### src/rtl/nor_reduce_seq_ctrl.sv
// nor_reduce_seq_ctrl
// Multi-cycle NOR reduction of an nbits-wide operand. One chunk_nbits-wide
// NOR unit is reused across successive chunks, LSB chunk first. The block
// exits early on the first nonzero chunk.
//
// Ports:
//   clk      - clock, all state updates on the rising edge
//   reset    - synchronous, active-high reset
//   in_val   - operand valid
//   in_rdy   - block can accept an operand (IDLE only)
//   in_      - operand, nbits wide
//   out_val  - result valid (DONE only)
//   out_rdy  - consumer accepts the result
//   out      - NOR of all operand bits; 0 whenever out_val is 0
module nor_reduce_seq_ctrl #(
  parameter int nbits       = 16,
  parameter int chunk_nbits = 4
) (
  input  logic             clk,
  input  logic             reset,
  input  logic             in_val,
  output logic             in_rdy,
  input  logic [nbits-1:0] in_,
  output logic             out_val,
  input  logic             out_rdy,
  output logic             out
);

  localparam int NCHUNKS = (nbits / chunk_nbits < 1) ? 1 : nbits / chunk_nbits;
  localparam int CW      = (NCHUNKS > 1) ? $clog2(NCHUNKS) : 1;

  typedef enum logic [1:0] {
    IDLE,
    CALC,
    DONE
  } state_t;

  state_t                 r_state;
  logic [CW-1:0]          r_cnt;
  logic                   r_acc;
  logic [nbits-1:0]       r_operand;
  logic                   r_in_rdy;
  logic                   r_out_val;
  logic                   r_out;

  logic [chunk_nbits-1:0] w_chunk;
  logic                   w_chunk_nz;
  logic                   w_last;

  // Chunk mux built as a compare-select over all chunk indices so the
  // slice offset never needs a variable-width multiply.
  always_comb begin
    w_chunk = '0;
    for (int unsigned i = 0; i < NCHUNKS; i++) begin
      if (r_cnt == CW'(i)) begin
        w_chunk = r_operand[i*chunk_nbits +: chunk_nbits];
      end
    end
  end

  assign w_chunk_nz = |w_chunk;
  assign w_last     = (r_cnt == CW'(NCHUNKS - 1));

  always_ff @(posedge clk) begin
    if (reset) begin
      r_state   <= IDLE;
      r_cnt     <= '0;
      r_acc     <= 1'b0;
      r_operand <= '0;
      r_in_rdy  <= 1'b1;
      r_out_val <= 1'b0;
      r_out     <= 1'b0;
    end else begin
      unique case (r_state)
        IDLE: begin
          if (in_val) begin
            r_operand <= in_;
            r_cnt     <= '0;
            r_acc     <= 1'b1;
            r_in_rdy  <= 1'b0;
            r_state   <= CALC;
          end
        end
        CALC: begin
          if (w_chunk_nz) begin
            r_acc     <= 1'b0;
            r_out     <= 1'b0;
            r_out_val <= 1'b1;
            r_state   <= DONE;
          end else if (w_last) begin
            r_out     <= r_acc;
            r_out_val <= 1'b1;
            r_state   <= DONE;
          end else begin
            r_cnt <= r_cnt + CW'(1);
          end
        end
        DONE: begin
          if (out_rdy) begin
            r_out_val <= 1'b0;
            r_out     <= 1'b0;
            r_in_rdy  <= 1'b1;
            r_state   <= IDLE;
          end
        end
        default: begin
          r_state   <= IDLE;
          r_in_rdy  <= 1'b1;
          r_out_val <= 1'b0;
          r_out     <= 1'b0;
        end
      endcase
    end
  end

  assign in_rdy  = r_in_rdy;
  assign out_val = r_out_val;
  assign out     = r_out;

endmodule

### config.mk
export PLATFORM = ihp-sg13g2
export DESIGN_NAME = nor_reduce_seq_ctrl
export DESIGN_NICKNAME = d
export VERILOG_FILES = /design/src/rtl/nor_reduce_seq_ctrl.sv
export SDC_FILE = /design/constraint.sdc
export NUM_CORES = 1
export LEC_CHECK = 0
export BUFFER_PORTS_ARGS = -buffer_cell sg13g2_buf_4
export CORE_MARGIN = 17
export CORE_UTILIZATION = 32
export CTS_CLUSTER_DIAMETER = 100
export DETAILED_ROUTE_END_ITERATION = 6
export GPL_TIMING_DRIVEN = 0
export MAX_ROUTING_LAYER = Metal4
export PLACE_DENSITY = 0.5
export REMOVE_ABC_BUFFERS = 1
export SYNTH_ARGS = -nofsm -noshare
export SYNTH_HDL_FRONTEND = slang
export SYNTH_SLANG_ARGS = --single-unit
export TNS_END_PERCENT = 10
### constraint.sdc
create_clock -name clk -period 1 [get_ports clk]
set_input_delay 0.05 -clock clk [delete_from_list [all_inputs] [get_ports clk]]
set_output_delay 0.05 -clock clk [all_outputs]
set_load 0.02 [all_outputs]
==> flow_summary.toml, run 1 <==
[drt]
drcViolationCount = 0
wl_metal3_um = 1710
metal2_length_um = 2170
first_pass_iters = 4
drt_iter0_drc = 52
drt_wl_total_um = 3900
wire_per_inst_um = 21.3
avgViaCountPerCell = 5.09
metal4WireLength_um = 28
vias = 931
final_antenna_net_count = 0

[synth]
yosys.area.top_type = "dfrbpq_1"
synth_area_per_cell_um2 = 16.6
ys_ff_latch = 24
synth_cell_type_count = 26
synth_warnings = 1
synth_cells = 128
yosys-top-cells-area = "dfrbpq_1 55%, nand2_1 13%, a21oi_1 7.7%"
synth-main-ff-cell = "dfrbpq_1"
yosysTopAreaCellShare_pct = 55.4
synth_area_um2 = 2120
ys_seq_area_share_pct = 55.4

[timing]
finalSetupViolCount = 0
hold_violations = 0
drv_fanout = 0
fin_crit_sh_pct = 92.8
slew_viol_final = 0
holdWs_ns = 0.0209
worst_pin_slew_ns = 0.193
relSlewSlack_pct = 92.3
finalCriticalPeriod_ns = 0.928
skew_ns = 0.00437
fmax_mhz = 1080
rsz0062_at_grt = "true"

[final_layout]
final_cells = 183
utilization_pct = 42.7
diodes = 0
area_delta_synth_final_pct = 29.7
drive_gt1_share_pct = 26.2
final_nets = 205

[clock_tree]
clk_latency_ns = 0.19
htreeDepth = 2
cts.sinks = 24
cts_tree = "done"
clockBufferDepth = 2
cts_made_buffers = 5
hold_buffers = 0
clkTransAtPathRegs_ns = 0.05
root_buffer = "buf_4"

[placed_design]
dp_cells = 176
portBuffers = 22
dp_hpwl_um = 2970
gp_congestion = 0.584

[worst_setup_path]
cp.required_ns = 1.05
worstSetupStartpointType = "register"
end_kind = "register"
cp_slowest_stage_delay_ns = 0.19
startpoint = "r_operand[5]"
worst-path-max-fanout = 3
path_cells = "nor4_2 > a22oi_1 > and3_2 > a221oi_1"
slowest_stage = "dfrbpq_2"
arrival_ns = 0.98
critPathKind = "reg -> reg"
r2r-start = "r_operand[5]"

[floorplan]
placeableCoreArea_um2 = 6440
taps = 0
dieWidth_um = 115
die_h_um = 115
pin_count = 23
fp-row-count = 21
start_util_pct = 33.0
die_area_um2 = 13300

[worst_hold_path]
hp-start = "in_[2]"
min_path_type = "in -> reg"

[global_route]
grtUsagemetal4_pct = 0
use_metal3_pct = 7.18
gr-usage-metal2_pct = 10.4
grt_max_degree = 9
grt_overflow = 0
top_usage_layer = "Metal2"
grt_pass1_vias = 1020
grt_pass1_wl_um = 6280
track_usage_pct = 5.99
antenna_found_initial = 0

[pwr]
pwr-share-clk_pct = 18.2
p_switching_mw = 0.409
peakVddDrop_uv = 6030
p_leak_nw = 239
p_int_mw = 1.75
powerDensity_nw_per_um2 = 786
pwr-share-comb_pct = 14.6
p_sw_share_pct = 18.9
p_seq_share_pct = 67.2

[job]
cap_violations = 0

[run_status]
outcome = "completed"
## power groups by stage
stage / clock (mW) / combinational (mW) / sequential (mW)
global placement: 0 / 0.279 / 1.46
floorplan: 0 / 0.172 / 1.46
detailed placement: 0 / 0.298 / 1.47
finish: 0.394 / 0.315 / 1.45
CTS: 0.410 / 0.308 / 1.45
global route: 0.446 / 0.354 / 1.46
## Yosys cell counts, types with 2 or more instances
| cell | number |
|---|---|
| inv_1 | 2 |
| buf_1 | 2 |
| dfrbpq_1 | 24 |
| a21oi_1 | 18 |
| nor2_1 | 3 |
| nand2_1 | 39 |
| nor2b_1 | 4 |
| a221oi_1 | 3 |
| o21ai_1 | 7 |
| nand3b_1 | 4 |
| buf_4 | 2 |
| nand2b_1 | 5 |
| nor4_2 | 2 |
## stage by stage
stage                     TNS (ns)  instance area, µm²  worst slack, ns  total power, mW
after floorplan                  0                2240           0.0504             1.63
after CTS                        0                2700          0.00237             2.17
final                            0                2750           0.0717             2.16
after global placement       -2.81                2560           -0.219             1.74
after detailed placement   -0.0523                2610          -0.0216             1.76
after global routing      -0.00509                2750         -0.00509             2.26
## registers in the layout (all words and copies together) (netlist names)
register,cells
in_rdy,1
out,1
out_val,1
r_acc,1
r_cnt,2
r_operand,16
r_state,2
## what timing repair did
action                                  in CTS  in global routing
pin swaps                                    1                  5
resized for setup                            4                 13
setup buffers                                0                  2
endpoints found under the hold margin        0                  0
endpoints found under the setup margin      20                 22
gates cloned                                 0                  0
## layer usage
metal,vias up,share of wire (%)
Metal1,541,-
Metal2,382,56
Metal3,8,44
Metal4,0,0.72
Metal5,-,0
## worst paths after layout
check / to / slack (ns) / cells after the start
hold reg to reg: r_operand[3] / 0.30 / 2
setup reg to reg: r_acc / 0.07 / 4
setup / recovery: r_acc / 0.07 / 4
hold / removal: r_operand[2] / 0.02 / 3
## critical path: cells and delay by family (launching register included)
family,cells,cell delay (ns)
simple gates,2,0.32
compound gates,2,0.28
flops,1,0.19
## logic make-up after synthesis
group	after synthesis	share of synthesized area (%)
simple gates	66	27.2
other cells	1	0.342
mux	1	0.855
buf+inv	7	2.99
compound gates	29	13.2
flops	24	55.4
## cell type report
cell class | instances | area (µm²)
flip-flops and latches | 24 | 1190
clock buffers | 5 | 72.6
fillers | 422 | 3690
multi-input cells | 96 | 904
repair buffers | 32 | 405
tie cells | 24 | 174
inverters | 2 | 10.9
## layout by cell type (no fill, tap or decap), types with 2 or more instances in the layout
cell type,n
nor4_2,2
dfrbpq_2,6
nand2_1,39
nand3b_1,4
inv_1,2
tiehi,24
nor2_1,3
nand2b_1,4
o21ai_1,7
buf_1,6
buf_2,3
nand2b_2,2
dfrbpq_1,18
nor2b_2,4
a21oi_1,18
buf_4,28
a221oi_1,3
Power figures use the tool's default switching activity.
==> run 2: changes to the inputs <==
CELL_PAD_IN_SITES_DETAIL_PLACEMENT = 0   (was unset)
CELL_PAD_IN_SITES_GLOBAL_PLACEMENT = 2   (was unset)
PLACE_DENSITY = 0.71   (was 0.5)
==> flow_summary.toml, run 2 (same netlist as run 1, synthesis figures left out) <==
[final_layout]
final_area_um2 = 2790
drive_gt1_share_pct = 23.0
seq_area_um2 = 1180
largest_register_ff_count = 16
final_cell_mix = "39 x nand2_1, 27 x buf_4, 24 x tiehi, 22 x dfrbpq_1, 18 x a21oi_1"
final_common_cell = "nand2_1"
top_register = "r_operand"
multi_input_area_um2 = 893
diodes = 0
largestRegisters = "r_operand: 16 flops, r_cnt: 2 flops, r_state: 2 flops"
final_nets = 205
area_delta_synth_final_pct = 31.3
fillCellCount = 425

[pwr]
peakVddDrop_uv = 7870
power_mw = 2.19
powerDensity_nw_per_um2 = 787
p_leak_nw = 237

[drt]
avgViaCountPerCell = 5.16
drt_wl_total_um = 3890
vias = 944
first_pass_iters = 4
final_antenna_net_count = 0
drt_iter0_drc = 58
wire_per_inst_um = 21.2
drcViolationCount = 0

[placed_design]
gp_congestion = 0.592
portBuffers = 22
dp_slack_ns = -0.257
dp_hpwl_um = 3020
place_area_um2 = 2610

[floorplan]
placeableCoreArea_um2 = 6440
taps = 0
start_util_pct = 33.0
die_area_um2 = 13300
die_h_um = 115
fp-row-count = 21
pin_count = 23
dieWidth_um = 115

[clock_tree]
clkTransAtPathRegs_ns = 0.05
cts_tree = "done"
cts.sinks = 24
htreeDepth = 2
cts_made_buffers = 5
clockBufferDepth = 2
root_buffer = "buf_4"
clk_latency_ns = 0.19

[global_route]
grt_max_degree = 9
top_usage_layer = "Metal2"
gr-usage-metal2_pct = 10.4
track_usage_pct = 6.07
grtUsagemetal4_pct = 0
antenna_found_initial = 0
grt_overflow = 0
use_metal3_pct = 7.37
grt_pass1_vias = 1051
grt_pass1_wl_um = 6240

[timing]
skew_ns = 0.00507
fin_crit_sh_pct = 97.1
worst_pin_slew_ns = 0.194
rsz0062_at_grt = "true"
finalCriticalPeriod_ns = 0.971
hold_violations = 0
setup_tns_ns = 0
drv_fanout = 0
slew_viol_final = 0
holdWs_ns = 0.0227
finalSetupViolCount = 0
setup_ws_ns = 0.0292
relSlewSlack_pct = 92.3
fmax_mhz = 1030

[worst_setup_path]
cp_slowest_stage_delay_ns = 0.24
worstSetupStartpointType = "register"
critPathKind = "reg -> reg"
end_kind = "register"
cp.required_ns = 1.06
path_buf_inv = 0
critPathTopFamily = "simple AND/OR/NAND/NOR gates"
arrival_ns = 1.03
slowest_stage = "dfrbpq_1"
worst-path-max-fanout = 6
path_cells = "nor4_2 > a22oi_1 > and3_2 > a221oi_1"

[worst_hold_path]
min_path_type = "in -> reg"

[job]
cap_violations = 0

[run_status]
outcome = "completed"
[run 2: through the flow]
step / utilization [%] / std cells
6_report: 43.3 / 183
5_1_grt: 43.3 / 183
4_1_cts: 42.5 / 183
3_5_place_dp: 40.6 / 176
3_3_place_gp: 39.7 / 168
2_1_floorplan: - / 146
[run 2: worst paths after layout]
| check | cells past startpoint | startpoint | slack (ns) | end |
|---|---|---|---|---|
| worst max register to register | 4 | r_cnt[1] | 0.03 | r_state[0] |
| worst min-delay path | 3 | in_[10] | 0.02 | r_operand[10] |
| worst min register to register | 2 | out_val | 0.31 | out_val |
| worst max-delay path | 4 | r_cnt[1] | 0.03 | r_state[0] |
[run 2: cell type report]
type | count | area share (%)
inverter | 2 | 0.391
tie | 24 | 6.25
multi-input combinational | 96 | 32.0
clock buffer | 5 | 2.60
timing repair buffer | 32 | 16.4
sequential | 24 | 42.3
[run 2: worst reg2reg max path, delay by kind of cell (launching register included)]
kind	cells	stage delay [ns]
compound gates	2	0.27
flops	1	0.24
simple gates	2	0.32
[run 2: timing repair]
item | 4_1_cts | 5_1_grt
pin swaps | 2 | 1
setup endpoints to repair | 20 | 15
setup buffers | 2 | 0
hold buffers | 0 | 0
gates resized for setup | 9 | 9
[run 2: power breakdown]
group          internal [mW]  switching (mW)
Combinational          0.188           0.166
Sequential              1.41          0.0425
Clock                  0.184           0.203
[run 2: routing by layer]
layer,up-vias,wire length [µm]
Metal5,-,0
Metal4,0,55
Metal3,8,1710
Metal2,393,2120
Metal1,543,-
